## config.mk

```make
export PLATFORM = asap7
export DESIGN_NAME = display_mux
export DESIGN_NICKNAME = d
export VERILOG_FILES = /design/src/rtl/display_mux.sv
export SDC_FILE = /design/constraint.sdc
export NUM_CORES = 1
export LEC_CHECK = 0
export BUFFER_PORTS_ARGS = -buffer_cell BUFx2_ASAP7_75t_R
export CAP_MARGIN = 25
export CORE_ASPECT_RATIO = 0.7
export CORE_MARGIN = 1.5
export CORE_UTILIZATION = 45
export CORNER = BC
export DETAILED_ROUTE_END_ITERATION = 8
export MAX_ROUTING_LAYER = M5
export PLACE_DENSITY = 0.66
export SLEW_MARGIN = 30
export SYNTH_ARGS = -nofsm -noshare
export SYNTH_HDL_FRONTEND = slang
export SYNTH_SLANG_ARGS = --single-unit
```

## constraint.sdc

```tcl
# times in ps, capacitances in fF
create_clock -name clk -period 590 [get_ports clk]
set_input_delay 177 -clock clk [delete_from_list [all_inputs] [get_ports clk]]
set_output_delay 177 -clock clk [all_outputs]
set_load 5 [all_outputs]
```

## src/rtl/display_mux.sv

```systemverilog
// Four-digit multiplexed 7-segment display driver.
// Scans sec_ones, sec_tens, min_ones, min_tens in turn, one slot per
// DIGIT_CYCLES clocks. The first cycle of every slot is dead time, so
// ghosting between digits is avoided. Segment inputs are captured once per
// frame, which keeps a frame from showing a mix of old and new digits.
// Optional leading-zero blanking, a colon on digit 2, and whole-display
// blinking with a period of 2*BLINK_HALF frames.
module display_mux #(
  parameter int DIGIT_CYCLES   = 25000,
  parameter int BLINK_HALF     = 64,
  parameter bit ACTIVE_LOW_OUT = 1'b1
) (
  input  logic       clk,
  input  logic       rst,
  input  logic [6:0] sec_ones_segs,
  input  logic [6:0] sec_tens_segs,
  input  logic [6:0] min_ones_segs,
  input  logic [6:0] min_tens_segs,
  input  logic       blank_lead,
  input  logic       blink,
  input  logic       colon_en,
  output logic [6:0] seg_out,
  output logic [3:0] an,
  output logic       dp_out,
  output logic       frame_tick
);

  localparam int CNT_W = $clog2(DIGIT_CYCLES);
  localparam int FC_W  = (BLINK_HALF > 1) ? $clog2(BLINK_HALF) : 1;

  localparam logic [CNT_W-1:0] CNT_LAST = CNT_W'(DIGIT_CYCLES - 1);
  localparam logic [FC_W-1:0]  FC_LAST  = FC_W'(BLINK_HALF - 1);

  // XOR masks that turn active-high internal values into panel polarity;
  // they also double as the "everything off" drive levels.
  localparam logic [6:0] SEG_INV = ACTIVE_LOW_OUT ? 7'h7F : 7'h00;
  localparam logic [3:0] AN_INV  = ACTIVE_LOW_OUT ? 4'hF : 4'h0;
  localparam logic       DP_INV  = ACTIVE_LOW_OUT;

  localparam logic [6:0] SEG_ZERO = 7'h3F;

  logic [CNT_W-1:0] cnt_reg, cnt_next;
  logic [1:0]       idx_reg, idx_next;
  logic [FC_W-1:0]  frame_cnt_reg, frame_cnt_next;
  logic             phase_reg, phase_next;
  logic [6:0]       snap_reg [4];
  logic [6:0]       seg_in   [4];

  logic             cnt_wrap;
  logic             frame_end;
  logic             snap_load;
  logic             cnt_live;
  logic             blink_off;
  logic [3:0]       blank_vec;
  logic [3:0]       en_vec;
  logic             dp_on;
  logic [6:0]       seg_sel;

  assign seg_in[0] = sec_ones_segs;
  assign seg_in[1] = sec_tens_segs;
  assign seg_in[2] = min_ones_segs;
  assign seg_in[3] = min_tens_segs;

  assign cnt_wrap  = (cnt_reg == CNT_LAST);
  assign frame_end = cnt_wrap && (idx_reg == 2'd3);
  assign snap_load = (cnt_reg == '0) && (idx_reg == 2'd0);
  assign cnt_live  = (cnt_reg != '0);
  assign blink_off = blink && phase_reg;

  // Next-state for the scan position and the blink frame counter.
  always_comb begin
    cnt_next       = cnt_reg + 1'b1;
    idx_next       = idx_reg;
    frame_cnt_next = frame_cnt_reg;
    phase_next     = phase_reg;
    if (cnt_wrap) begin
      cnt_next = '0;
      idx_next = idx_reg + 2'd1;
    end
    if (!blink) begin
      // Holding at zero guarantees a new blink request starts visible.
      frame_cnt_next = '0;
      phase_next     = 1'b0;
    end else if (frame_end) begin
      if (frame_cnt_reg == FC_LAST) begin
        frame_cnt_next = '0;
        phase_next     = ~phase_reg;
      end else begin
        frame_cnt_next = frame_cnt_reg + 1'b1;
      end
    end
  end

  // Scan position and blink state registers.
  always_ff @(posedge clk or negedge rst) begin
    if (!rst) begin
      cnt_reg       <= '0;
      idx_reg       <= 2'd0;
      frame_cnt_reg <= '0;
      phase_reg     <= 1'b0;
    end else begin
      cnt_reg       <= cnt_next;
      idx_reg       <= idx_next;
      frame_cnt_reg <= frame_cnt_next;
      phase_reg     <= phase_next;
    end
  end

  // Capture all four digits together at the start of each frame.
  always_ff @(posedge clk or negedge rst) begin
    if (!rst) begin
      for (int i = 0; i < 4; i++) snap_reg[i] <= '0;
    end else if (snap_load) begin
      for (int i = 0; i < 4; i++) snap_reg[i] <= seg_in[i];
    end
  end

  // Blanking chains: min_ones only blanks when min_tens is blanked too.
  assign blank_vec[3] = blank_lead && (snap_reg[3] == SEG_ZERO);
  assign blank_vec[2] = blank_vec[3] && (snap_reg[2] == SEG_ZERO);
  assign blank_vec[1] = 1'b0;
  assign blank_vec[0] = 1'b0;

  // Per-digit enable: selected slot, past dead time, not blanked or blinked.
  genvar gi;
  generate
    for (gi = 0; gi < 4; gi++) begin : g_en
      assign en_vec[gi] = cnt_live && (idx_reg == 2'(gi)) &&
                          !blank_vec[gi] && !blink_off;
    end
  endgenerate

  assign dp_on   = en_vec[2] && colon_en;
  assign seg_sel = snap_reg[idx_reg];

  // Registered panel drive; reset parks everything in the off state.
  always_ff @(posedge clk or negedge rst) begin
    if (!rst) begin
      seg_out    <= SEG_INV;
      an         <= AN_INV;
      dp_out     <= DP_INV;
      frame_tick <= 1'b0;
    end else begin
      seg_out    <= seg_sel ^ SEG_INV;
      an         <= en_vec ^ AN_INV;
      dp_out     <= dp_on ^ DP_INV;
      frame_tick <= frame_end;
    end
  end

endmodule

```

==> summary.md, run 1 <==
| Metric | Value |
|---|---|
| Run status | finished clean |
| Capture instance of the worst register-to-register path | snap_reg[11]$_DFFE_PN0P_ |
| Max-capacitance violation count | 0 |
| Peak supply drop | 1.29 mV |
| Worst endpoint required time | 631 ps |
| Max frequency | 3160 MHz |
| Setup repair after global routing missed its margin | no |
| P_leak | 24.8 nW |
| CTS Sinks | 65 |
| CP Capture Type | flip-flop |
| Total core area | 95.8 sq um |
| Proportion of synthesized flip-flops having asynchronous set or reset | 1.00 |
| Fraction of power consumed by sequential logic | 0.465 |
| Arrival time of data at the critical path endpoint | 357 ps |
| Setup total negative slack | 0 ps |
| Count of warnings emitted by yosys | 1 |
| Worst setup path class | flip-flop to flip-flop |
| Root Buffer Master | BUFx4_ASAP7_75t_R |
| Reg2Reg Launch Point | idx_reg[0]$_DFFE_PN0P_ |
| Maximum level of the CTS H-tree | 3 |
| Timing endpoint of the critical path | snap_reg[11]$_DFFE_PN0P_ |
| Type of the worst min-delay path | flip-flop to flip-flop |
| CTS max path bufs | 2 |
| Power per cell area | 5070 nW/um^2 |
| CTS tree | done |
| Largest stage delay on the critical path | 116 ps |
| Wire length of the first global-routing pass | 1270 um |
| Post-route setup slack | 274 ps |
| Average wire per standard cell | 1.71 um |
| Ports placed on the boundary | 46 |
| DRC violation count after routing | 0 |
| Number of diodes added for antenna fixing | 0 |
| Fraction of layout cells with a size suffix above 1 | 0.300 |
| Area Growth Syn to Fin | 20.7% |
| Worst-skew pair later-pin latency | 46 ps |
| Beginning of the critical path | idx_reg[0]$_DFFE_PN0P_ |
| Final period util | 0.536 |
| Full die area | 168 sq um |
| Layout net count | 425 |
| Slowest stage cell on the critical path | AND5x1_ASAP7_75t_R |
| Cell-by-cell trace of the critical path | AND5x1 -> BUFx3 -> NOR2x1 -> AO21x1 |
| Half-perimeter wire length of the detailed placement result | 562 um |
| Share of the yosys chip area belonging to registers | 0.558 |
| # port buffers | 45 |
| Synthesized area per cell | 0.157 sq um |
| Max Transition Viols Final | 0 |
| Worst Reg2Reg Path Length in Cells | 4 |
| Gates resized, CTS repair | 0 |
| Via count of the first global-routing pass | 2565 |
| Routed WL | 783 um |
| DIE WIDTH | 14.8 um |
| Final standard cell area without fillers | 53.3 sq um |
| Net switching power of the design | 75.3 uW |
| Syn Inst Count | 282 |
| CTS clk-pin slew, worst paths | 15 ps |
| Setup bufs post-CTS | 0 |
| Worst Setup Slack post-DPL | 284 ps |
| Starting Density | 0.461 |
| Count of final hold-check violations | 0 |
| Switch share | 0.278 |
| Biggest fanout along the worst timing path | 30 |
| R2R Setup Slk | 274 ps |
| Transition time at the pin with the least slew margin | 188 ps |
| Antenna-violating nets left | 0 |
| Period minus WS final | 316 ps |
| GR Util All Layers | 0.0777 |
| Mapped Area | 44.2 sq um |
| Cell Int Power | 195 uW |
| Comb pwr share | 0.105 |
| Hold WS | 39.0 ps |
| Iter 0 DRT Violations | 68 |
| Maximum number of pins on one net before global-route repair | 66 |
| Total iterations of the first detailed-routing run | 4 |
| Vias per Instance | 6.18 |
| Placed cell areas | 51.0 sq um |
| Number of setup violations in the final report | 0 |
| Overflow after GRT | 0 |
| Number of buffers added by the clock tree synthesis step | 9 |
| Number of unique standard cell types used by synthesis | 24 |
| CTS Hold Buffers Added | 0 |
| Final Wtd Congestion | 0.544 |
| Count of state elements after synthesis | 65 |
| Site Rows | 30 |
| Part of the power in the clock network | 0.430 |
| Die Span Y | 11.3 um |
| Flip-flop count of the largest register, all copies and words added | 28 |
| Prevailing post-synth register cell | DFFASRHQNx1_ASAP7_75t_R |
| Maximum clock skew at final layout | 3.19 ps |
| Worst max-slew margin expressed relative to the limit | 0.413 |
| Final design utilization | 0.556 |
| Vias | 2825 |
| Type of origin of the critical path | flip-flop |
==> cell usage in the layout (no fill, tap or decap), drive strengths merged <==
cell type | netlist | routed
AND2 | 17 | 17
INV | 26 | 28
AOI21 | 2 | 2
XNOR2 | 2 | 2
OR5 | 8 | 8
OAI21 | 11 | 11
OA211 | 7 | 7
OA21 | 6 | 6
AND5 | 1 | 1
NAND2 | 16 | 16
OR3 | 7 | 7
OR4 | 6 | 6
AND3 | 7 | 7
NOR2 | 27 | 27
DFFASRHQN | 65 | 65
BUF | 13 | 62
AO21 | 35 | 35
OR2 | 14 | 14
AND4 | 3 | 3
TIEHI | 1 | 65
XOR2 | 8 | 8
==> area by class of cell <==
type / instances / area, sq um
fillers: 502 / 42.5
flip-flops and latches: 65 / 24.6
multi-input cells: 177 / 17.3
repair buffers: 48 / 4.01
tie cells: 65 / 2.84
well taps: 60 / 1.75
clock buffers: 14 / 1.49
inverters: 26 / 1.14
clock inverters: 2 / 0.146
==> through the flow <==
stage | std cells | total power, mW
after floorplan | 346 | 0.144
after global placement | 439 | 0.155
after detailed placement | 439 | 0.155
after CTS | 455 | 0.271
after global routing | 457 | 0.280
final | 457 | 0.270
==> routing by layer <==
layer  GRT usage  wire, um
M4        0.0289        58
M2         0.151       374
M7             -         0
M6             -         0
M3        0.0952       320
M5        0.0200        30
==> power by group through the flow <==
stage	sequential, mW	clock [mW]	combinational [mW]
6_report	0.126	0.116	0.0284
5_1_grt	0.126	0.124	0.0301
4_1_cts	0.126	0.119	0.0265
3_5_place_dp	0.129	0	0.0265
3_3_place_gp	0.129	0	0.0263
2_1_floorplan	0.128	0	0.0164
==> synthesized netlist by cell type (7+ instances only) <==
library cell	instances	share of area
OR3x1_ASAP7_75t_R	7	0.014
AO21x1_ASAP7_75t_R	35	0.069
AND2x2_ASAP7_75t_R	17	0.034
OAI21x1_ASAP7_75t_R	11	0.029
DFFASRHQNx1_ASAP7_75t_R	65	0.56
INVx1_ASAP7_75t_R	26	0.026
NOR2x1_ASAP7_75t_R	27	0.053
XOR2x2_ASAP7_75t_R	8	0.029
NAND2x1_ASAP7_75t_R	16	0.032
OA211x2_ASAP7_75t_R	7	0.018
OR2x2_ASAP7_75t_R	14	0.028
OR5x1_ASAP7_75t_R	8	0.021
BUFx2_ASAP7_75t_R	10	0.017
==> cell families after synthesis <==
logic type	count (synthesis)	share of synthesized area
buffers and inverters	39	0.0495
XOR/XNOR	10	0.0363
flip-flops	65	0.558
AO/OA/AOI/OAI	61	0.136
AND/OR/NAND/NOR	106	0.219
other	1	0.000990
==> worst max-delay path: cells and delay by family (launching register included) <==
family          cells  cell delay (ps)
compound gates      1               17
buf+inv             1               53
flops               1               93
simple gates        2              129
==> worst min path at each step <==
stage | slack (ps) | from | end | cells after the start
2_1_floorplan | 37 | snap_reg[6]$_DFFE_PN0P_ | snap_reg[6]$_DFFE_PN0P_ | 1
3_3_place_gp | 39 | snap_reg[6]$_DFFE_PN0P_ | snap_reg[6]$_DFFE_PN0P_ | 1
3_5_place_dp | 39 | snap_reg[6]$_DFFE_PN0P_ | snap_reg[6]$_DFFE_PN0P_ | 1
4_1_cts | 39 | snap_reg[6]$_DFFE_PN0P_ | snap_reg[6]$_DFFE_PN0P_ | 1
5_1_grt | 41 | snap_reg[6]$_DFFE_PN0P_ | snap_reg[6]$_DFFE_PN0P_ | 1
6_report | 39 | snap_reg[6]$_DFFE_PN0P_ | snap_reg[6]$_DFFE_PN0P_ | 1
Note: power is estimated with default switching activity, not from simulation.
==> inputs of run 2 (changes only) <==
--- a/config.mk
+++ b/config.mk
@@ -5,6 +5,7 @@
 export SDC_FILE = /design/constraint.sdc
 export NUM_CORES = 1
 export LEC_CHECK = 0
+export ABC_AREA = 1
 export BUFFER_PORTS_ARGS = -buffer_cell BUFx2_ASAP7_75t_R
 export CAP_MARGIN = 25
 export CORE_ASPECT_RATIO = 0.7
@@ -13,7 +14,7 @@
 export CORNER = BC
 export DETAILED_ROUTE_END_ITERATION = 8
 export MAX_ROUTING_LAYER = M5
-export PLACE_DENSITY = 0.66
+export PLACE_DENSITY = 0.68
 export SLEW_MARGIN = 30
 export SYNTH_ARGS = -nofsm -noshare
 export SYNTH_HDL_FRONTEND = slang
==> constraint.sdc (replaced) <==
# times in ps, capacitances in fF
create_clock -name clk -period 290 [get_ports clk]
set_input_delay 87 -clock clk [delete_from_list [all_inputs] [get_ports clk]]
set_output_delay 87 -clock clk [all_outputs]
set_load 5 [all_outputs]
==> run 2 against run 1 <==
  * Register-to-register slack worse by 220 ps
  * Die area grew 19%
  * Critical path depth rose by 3
  * Sequential power increased by 110%
  * Clock skew shrank 0.089 ps
  * Critical path type unchanged
  * Critical endpoint is now snap_reg[16]$_DFFE_PN0P_
  * Largest power group is now clock
==> summary.md, run 2 <==
| Metric | Value |
|---|---|
| Most instantiated cells after synthesis | 95 x NAND2x1_ASAP7_75t_R, 65 x DFFASRHQNx1_ASAP7_75t_R, 60 x INVx1_ASAP7_75t_R, 31 x NAND3x1_ASAP7_75t_R, 24 x NOR2x1_ASAP7_75t_R (was 65 x DFFASRHQNx1_ASAP7_75t_R, 35 x AO21x1_ASAP7_75t_R, 27 x NOR2x1_ASAP7_75t_R, 26 x INVx1_ASAP7_75t_R, 17 x AND2x2_ASAP7_75t_R) |
| Filler Cells Inserted | 637 (was 502) |
| DRC violation count after routing | 0 (unchanged) |
| Number of non-filler instances in the completed layout | 567 (was 457) |
| Count of final hold-check violations | 0 (unchanged) |
| Full die area | 200 sq um (was 168 sq um) |
| Iter 0 DRT Violations | 55 (was 68) |
| Ports placed on the boundary | 46 (unchanged) |
| Worst endpoint required time | 322 ps (was 631 ps) |
| Setup repair after global routing missed its margin | no (unchanged) |
| Setup bufs post-CTS | 0 (unchanged) |
| Final period util | 0.797 (was 0.536) |
| Synthesized area per cell | 0.145 sq um (was 0.157 sq um) |
| Number of unique standard cell types used by synthesis | 27 (was 24) |
| Cell type contributing the most total cell area after synthesis | DFFASRHQNx1_ASAP7_75t_R (unchanged) |
| Routed WL | 949 um (was 783 um) |
| Buffers plus inverters on the worst setup path | 1 (unchanged) |
| Most repeated cell in the gate-level netlist after synthesis | NAND2x1_ASAP7_75t_R (was DFFASRHQNx1_ASAP7_75t_R) |
| CTS tree | done (unchanged) |
| P_leak | 32.3 nW (was 24.8 nW) |
| Proportion of synthesized flip-flops having asynchronous set or reset | 1.00 (unchanged) |
| Wire length of the first global-routing pass | 1550 um (was 1270 um) |
| Number of diodes added for antenna fixing | 0 (unchanged) |
| Vias | 3416 (was 2825) |
| Overflow after GRT | 0 (unchanged) |
| Number of setup violations in the final report | 0 (unchanged) |
| Maximum clock skew at final layout | 3.10 ps (was 3.19 ps) |
| Largest cells by area after synthesis | DFFASRHQNx1_ASAP7_75t_R 44%, NAND2x1_ASAP7_75t_R 15%, NAND3x1_ASAP7_75t_R 9.0% (was DFFASRHQNx1_ASAP7_75t_R 56%, AO21x1_ASAP7_75t_R 6.9%, NOR2x1_ASAP7_75t_R 5.3%) |
| Half-perimeter wire length of the detailed placement result | 731 um (was 562 um) |
| Maximum level of the CTS H-tree | 3 (unchanged) |
| Gates resized, CTS repair | 0 (unchanged) |
| Routed M4 length | 65 um (was 58 um) |
| Layout net count | 529 (was 425) |
| Via count of the first global-routing pass | 3177 (was 2565) |
| Final standard cell area without fillers | 64.9 sq um (was 53.3 sq um) |
| Slowest stage cell on the critical path | DFFASRHQNx1_ASAP7_75t_R (was AND5x1_ASAP7_75t_R) |
| Run status | finished clean (unchanged) |
| Cell seen most often among critical-path stages | NAND2x1_ASAP7_75t_R |
| Type of origin of the critical path | flip-flop (unchanged) |
| Syn Inst Count | 382 (was 282) |
| Worst-skew pair later-pin latency | 46 ps (about the same) |
| Biggest fanout along the worst timing path | 28 (was 30) |
| Overall power of the completed layout | 631 uW (was 270 uW) |
| Arrival time of data at the critical path endpoint | 263 ps (was 357 ps) |
| Gate family responsible for the most delay along the worst path | simple AND/OR/NAND/NOR gates (unchanged) |
| Most common cell after layout, fill and taps aside | NAND2x1_ASAP7_75t_R |
| Die Span Y | 12.3 um (was 11.3 um) |
| Max frequency | 4320 MHz (was 3160 MHz) |
| Detailed-routing wirelength on M2 | 444 um (was 374 um) |
| Site Rows | 33 (was 30) |
| Area Growth Syn to Fin | 17.2% (was 20.7%) |
| Post-route setup slack | 58.8 ps (was 274 ps) |
| Type of the worst min-delay path | flip-flop to flip-flop (unchanged) |
| Number of buffers added by the clock tree synthesis step | 9 (unchanged) |
| Most used cells in the layout excluding fill and tap cells | 95 x NAND2x1_ASAP7_75t_R, 65 x DFFASRHQNx1_ASAP7_75t_R, 65 x TIEHIx1_ASAP7_75t_R (was 65 x DFFASRHQNx1_ASAP7_75t_R, 65 x TIEHIx1_ASAP7_75t_R, 48 x BUFx2_ASAP7_75t_R) |
| Share of the yosys chip area belonging to registers | 0.445 (was 0.558) |
| Transition time at the pin with the least slew margin | 109 ps (was 188 ps) |
| CTS max path bufs | 2 (unchanged) |
| Power per cell area | 9720 nW/um^2 (was 5070 nW/um^2) |
| Final Wtd Congestion | 0.591 (was 0.544) |
| Count of state elements after synthesis | 65 (unchanged) |
| Starting Density | 0.470 (was 0.461) |
| Total iterations of the first detailed-routing run | 4 (unchanged) |
| Largest stage delay on the critical path | 54 ps (was 116 ps) |
| Total core area | 118 sq um (was 95.8 sq um) |
| Worst Setup Slack post-DPL | 64.8 ps (was 284 ps) |
| Final design utilization | 0.551 (was 0.556) |
| Fraction of layout cells with a size suffix above 1 | 0.204 (was 0.300) |
| CTS Sinks | 65 (unchanged) |
| Hold WS | 42.1 ps (was 39.0 ps) |
| Cell total after placement | 551 (was 439) |
| Count of warnings emitted by yosys | 1 (unchanged) |
| Worst setup path class | flip-flop to flip-flop (unchanged) |
| CP Capture Type | flip-flop (unchanged) |
| Antenna-violating nets left | 0 (unchanged) |
| Average wire per standard cell | 1.67 um (was 1.71 um) |
| Cell-by-cell trace of the critical path | AND2x2 -> AND3x1 -> NAND2x1 -> NOR2x2 -> BUFx3 -> NAND3x1 -> NAND2x1 (was AND5x1 -> BUFx3 -> NOR2x1 -> AO21x1) |
| Max Transition Viols Final | 0 (unchanged) |
| Placed cell areas | 62.8 sq um (was 51.0 sq um) |
| Maximum number of pins on one net before global-route repair | 29 (was 66) |
| GR Util All Layers | 0.0797 (was 0.0777) |
| DIE WIDTH | 16.3 um (was 14.8 um) |
| Vias per Instance | 6.02 (was 6.18) |
| Flip-flop count of the largest register, all copies and words added | 28 (unchanged) |
| CTS Hold Buffers Added | 0 (unchanged) |
| Portion of synthesized cell area occupied by the leading cell type | 0.445 (was 0.558) |
| CTS clk-pin slew, worst paths | 15 ps (about the same) |
| WL M3 | 403 um (was 320 um) |
| Max-capacitance violation count | 0 (unchanged) |
| Prevailing post-synth register cell | DFFASRHQNx1_ASAP7_75t_R (unchanged) |
| Period minus WS final | 231 ps (was 316 ps) |
| Mapped Area | 55.4 sq um (was 44.2 sq um) |
| # port buffers | 45 (unchanged) |
| Root Buffer Master | BUFx4_ASAP7_75t_R (unchanged) |
| Worst max-slew margin expressed relative to the limit | 0.659 (was 0.413) |
| Setup total negative slack | 0 ps (unchanged) |
| Peak supply drop | 3.11 mV (was 1.29 mV) |
==> run 2: final cells by class <==
| class | instances | area (sq um) | area share |
|---|---|---|---|
| clock buffers | 16 | 2.11 | 0.0326 |
| inverters | 65 | 2.97 | 0.0458 |
| multi-input cells | 238 | 26.5 | 0.408 |
| flip-flops and latches | 65 | 24.6 | 0.380 |
| well taps | 66 | 1.92 | 0.0296 |
| tie cells | 65 | 2.84 | 0.0438 |
| repair buffers | 52 | 3.95 | 0.0609 |
==> run 2: metal layers <==
layer,GRT usage,up-vias,part of all wire
M2,0.155,1875,0.47
M1,-,1354,-
M5,0.0227,0,0.038
M7,-,-,0
M3,0.104,156,0.42
M6,-,0,0
M4,0.0210,31,0.068
==> run 2: final timing paths <==
kind / startpoint / end / slack [ps] / depth (start not counted)
min in group asynchronous: rst / snap_reg[0]$_DFFE_PN0P_ / 55 / 1
max in group asynchronous: rst / snap_reg[8]$_DFFE_PN0P_ / 166 / 2
worst min-delay path: cnt_reg[0]$_DFF_PN0_ / cnt_reg[0]$_DFF_PN0_ / 42 / 0
worst max-delay path: cnt_reg[10]$_DFF_PN0_ / snap_reg[16]$_DFFE_PN0P_ / 59 / 7
worst min register to register: cnt_reg[0]$_DFF_PN0_ / cnt_reg[0]$_DFF_PN0_ / 42 / 0
worst max register to register: cnt_reg[10]$_DFF_PN0_ / snap_reg[16]$_DFFE_PN0P_ / 59 / 7
==> run 2: cells by family after synthesis <==
| logic type | after synthesis | synth area share |
|---|---|---|
| DFF | 65 | 0.445 |
| AOI/OAI and AO/OA | 38 | 0.0921 |
| other | 1 | 0.000790 |
| buffers and inverters | 78 | 0.0763 |
| and+or+nand+nor | 190 | 0.357 |
| xor gates and xnor gates | 10 | 0.0290 |
==> run 2: power breakdown <==
| group | total [mW] | switching, mW | internal [mW] |
|---|---|---|---|
| Sequential | 0.260 | 0.00577 | 0.254 |
| Clock | 0.300 | 0.117 | 0.182 |
| Combinational | 0.0713 | 0.0470 | 0.0243 |
| Total | 0.631 | 0.170 | 0.461 |
==> inputs of run 3 (changes only) <==
--- a/config.mk
+++ b/config.mk
@@ -14,7 +14,7 @@
 export CORNER = BC
 export DETAILED_ROUTE_END_ITERATION = 8
 export MAX_ROUTING_LAYER = M5
-export PLACE_DENSITY = 0.68
+export PLACE_DENSITY = 0.66
 export SLEW_MARGIN = 30
 export SYNTH_ARGS = -nofsm -noshare
 export SYNTH_HDL_FRONTEND = slang
==> constraint.sdc (replaced) <==
# times in ps, capacitances in fF
create_clock -name clk -period 235 [get_ports clk]
set_input_delay 70.5 -clock clk [delete_from_list [all_inputs] [get_ports clk]]
set_output_delay 70.5 -clock clk [all_outputs]
set_load 5 [all_outputs]
==> run 3 against run 2 <==
  * Fmax increased by 8.6%
  * Clock skew grew 0.58 ps
  * Core utilization rose by 0.31 points
  * First-iteration DRC count is 24% higher
  * Largest power group is now registers
==> summary.md, run 3 (synthesis gave the netlist of run 2 again) <==
| Metric | Value |
|---|---|
| Number of setup violations in the final report | 0 (unchanged) |
| Total iterations of the first detailed-routing run | 2 (was 4) |
| Reg2Reg Launch Point | cnt_reg[0]$_DFF_PN0_ (was cnt_reg[10]$_DFF_PN0_) |
| Root Buffer Master | BUFx4_ASAP7_75t_R (unchanged) |
| # port buffers | 45 (unchanged) |
| Vias per Instance | 6.17 (was 6.02) |
| CTS Sinks | 65 (unchanged) |
| Capture instance of the worst register-to-register path | frame_cnt_reg[5]$_DFFE_PN0P_ (was snap_reg[16]$_DFFE_PN0P_) |
| Run status | finished clean (unchanged) |
| Gate family responsible for the most delay along the worst path | simple AND/OR/NAND/NOR gates (unchanged) |
| Final period util | 0.906 (was 0.797) |
| CP Capture Type | flip-flop (unchanged) |
| Average wire per standard cell | 1.75 um (was 1.67 um) |
| Total core area | 118 sq um (unchanged) |
| Slowest stage cell on the critical path | DFFASRHQNx1_ASAP7_75t_R (unchanged) |
| CTS max path bufs | 2 (unchanged) |
| Maximum number of pins on one net before global-route repair | 25 (was 29) |
| Full die area | 200 sq um (unchanged) |
| Number of buffers added by the clock tree synthesis step | 9 (unchanged) |
| Routed WL | 1000 um (was 949 um) |
| Fraction of layout cells with a size suffix above 1 | 0.211 (was 0.204) |
| GR Util All Layers | 0.0835 (was 0.0797) |
| Buffers plus inverters on the worst setup path | 1 (unchanged) |
| Most common cell after layout, fill and taps aside | NAND2x1_ASAP7_75t_R (unchanged) |
| Filler Cells Inserted | 645 (was 637) |
| Biggest fanout along the worst timing path | 9 (was 28) |
| Depth of the critical timing path with buffers and inverters included | 8 (was 7) |
| Iter 0 DRT Violations | 68 (was 55) |
| Power per cell area | 11100 nW/um^2 (was 9720 nW/um^2) |
| Top layer reached by signal wires | M5 (unchanged) |
| Wire length of the first global-routing pass | 1640 um (was 1550 um) |
| Number of non-filler instances in the completed layout | 572 (was 567) |
| Setup bufs post-CTS | 0 (unchanged) |
| Cell total after placement | 556 (was 551) |
| Die Span Y | 12.3 um (unchanged) |
| Max Transition Viols Final | 0 (unchanged) |
| Maximum clock skew at final layout | 3.68 ps (was 3.10 ps) |
| CTS Hold Buffers Added | 0 (unchanged) |
| Transition time at the pin with the least slew margin | 76.6 ps (was 109 ps) |
| Detailed-routing wirelength on M2 | 447 um (was 444 um) |
| Cell-by-cell trace of the critical path | NOR2x2 -> INVx1 -> NOR2x1 -> NAND2x2 -> NOR2x2 -> AOI21x1 -> NOR2x1 -> AOI21x1 (was AND2x2 -> AND3x1 -> NAND2x1 -> NOR2x2 -> BUFx3 -> NAND3x1 -> NAND2x1) |
| Type of origin of the critical path | flip-flop (unchanged) |
| Largest stage delay on the critical path | 58 ps (was 54 ps) |
| Antenna-violating nets left | 0 (unchanged) |
| Peak supply drop | 4.17 mV (was 3.11 mV) |
| P_leak | 33.2 nW (was 32.3 nW) |
| Via count of the first global-routing pass | 3280 (was 3177) |
| DIE WIDTH | 16.3 um (unchanged) |
| R2R Setup Slk | 22 ps (was 59 ps) |
| Flip-flop count of the largest register, all copies and words added | 28 (unchanged) |
| WL M3 | 439 um (was 403 um) |
| Area Growth Syn to Fin | 17.9% (was 17.2%) |
| Layout net count | 534 (was 529) |
| Most used cells in the layout excluding fill and tap cells | 95 x NAND2x1_ASAP7_75t_R, 65 x DFFASRHQNx1_ASAP7_75t_R, 65 x TIEHIx1_ASAP7_75t_R (unchanged) |
| Max-capacitance violation count | 0 (unchanged) |
| Gates resized, CTS repair | 0 (unchanged) |
| Half-perimeter wire length of the detailed placement result | 788 um (was 731 um) |
| Maximum level of the CTS H-tree | 3 (unchanged) |
| Max frequency | 4690 MHz (was 4320 MHz) |
| Number of diodes added for antenna fixing | 0 (unchanged) |
| Worst-skew pair later-pin latency | 47 ps (was 46 ps) |
| Overflow after GRT | 0 (unchanged) |
| Ports placed on the boundary | 46 (unchanged) |
| Worst max-slew margin expressed relative to the limit | 0.760 (was 0.659) |
| Starting Density | 0.470 (unchanged) |
| DRC violation count after routing | 0 (unchanged) |
| Arrival time of data at the critical path endpoint | 245 ps (was 263 ps) |
| Worst Reg2Reg Path Length in Cells | 8 (was 7) |
| Period minus WS final | 213 ps (was 231 ps) |
| Routed M4 length | 82 um (was 65 um) |
| Setup repair after global routing missed its margin | no (unchanged) |
| Setup total negative slack | 0 ps (unchanged) |
| Vias | 3530 (was 3416) |
| Count of final hold-check violations | 0 (unchanged) |
| Worst endpoint required time | 267 ps (was 322 ps) |
| Final Wtd Congestion | 0.584 (was 0.591) |
| Type of the worst min-delay path | input port to asynchronous set/reset pin (was flip-flop to flip-flop) |
| Worst setup path class | flip-flop to flip-flop (unchanged) |
| CTS clk-pin slew, worst paths | 16 ps (was 15 ps) |
| Site Rows | 33 (unchanged) |
| CTS tree | done (unchanged) |
-- run 3: cell count changes in the layout (fill, tap and decap cells not counted) --
cell                previous run  this run
BUFx2_ASAP7_75t_R             47        46
BUFx8_ASAP7_75t_R              2         0
BUFx12_ASAP7_75t_R             3         2
INVx3_ASAP7_75t_R              1         5
BUFx6f_ASAP7_75t_R             1         6
-- run 3: final cells by class --
| type | count | area (sq um) | area share |
|---|---|---|---|
| multi-input combinational | 238 | 26.5 | 0.406 |
| sequential | 65 | 24.6 | 0.377 |
| timing repair buffer | 57 | 4.68 | 0.0717 |
| inverter | 65 | 2.97 | 0.0456 |
| tie | 65 | 2.84 | 0.0435 |
| tap | 66 | 1.92 | 0.0295 |
| clock buffer | 12 | 1.46 | 0.0223 |
| clock inverter | 4 | 0.292 | 0.00447 |
-- run 3: worst register-to-register path, stage by stage (launching register included) --
cell                     delay, ps
DFFASRHQNx1_ASAP7_75t_R         58
NOR2x2_ASAP7_75t_R              19
INVx1_ASAP7_75t_R               12
NOR2x1_ASAP7_75t_R              12
NAND2x2_ASAP7_75t_R             13
NOR2x2_ASAP7_75t_R              15
AOI21x1_ASAP7_75t_R             39
NOR2x1_ASAP7_75t_R              19
AOI21x1_ASAP7_75t_R             11
-- run 3: layer usage --
| layer | up-vias | GRT usage |
|---|---|---|
| M5 | 0 | 0.0196 |
| M3 | 159 | 0.111 |
| M7 | - | - |
| M2 | 1977 | 0.166 |
| M6 | 0 | - |
| M4 | 30 | 0.0184 |
| M1 | 1364 | - |
-- run 3: power by group --
part / total (mW) / switching (mW) / internal [mW]
combinational: 0.0892 / 0.0585 / 0.0306
clock: 0.315 / 0.153 / 0.162
sequential: 0.321 / 0.00725 / 0.314
-- run 3: worst max path at each step --
stage	from	to	slack, ps
2_1_floorplan	cnt_reg[0]$_DFF_PN0_	frame_cnt_reg[0]$_DFFE_PN0P_	42
3_3_place_gp	cnt_reg[0]$_DFF_PN0_	frame_cnt_reg[5]$_DFFE_PN0P_	28
3_5_place_dp	cnt_reg[0]$_DFF_PN0_	frame_cnt_reg[5]$_DFFE_PN0P_	27
4_1_cts	cnt_reg[0]$_DFF_PN0_	frame_cnt_reg[5]$_DFFE_PN0P_	23
5_1_grt	cnt_reg[0]$_DFF_PN0_	frame_cnt_reg[5]$_DFFE_PN0P_	13
6_report	cnt_reg[0]$_DFF_PN0_	frame_cnt_reg[5]$_DFFE_PN0P_	22
-- run 3: per-stage QoR --
stage	area (sq um)	utilization	power [mW]	setup WS (ps)	hold WS, ps
after detailed placement	63.5	0.539	0.418	26.7	42.7
after global placement	63.5	0.539	0.417	27.6	42.0
after CTS	65.3	0.554	0.729	23.4	25.0
after global routing	65.3	0.554	0.747	13.2	22.7
final	65.3	0.554	0.725	22.0	25.2
after floorplan	58.2	-	0.384	42.2	40.5
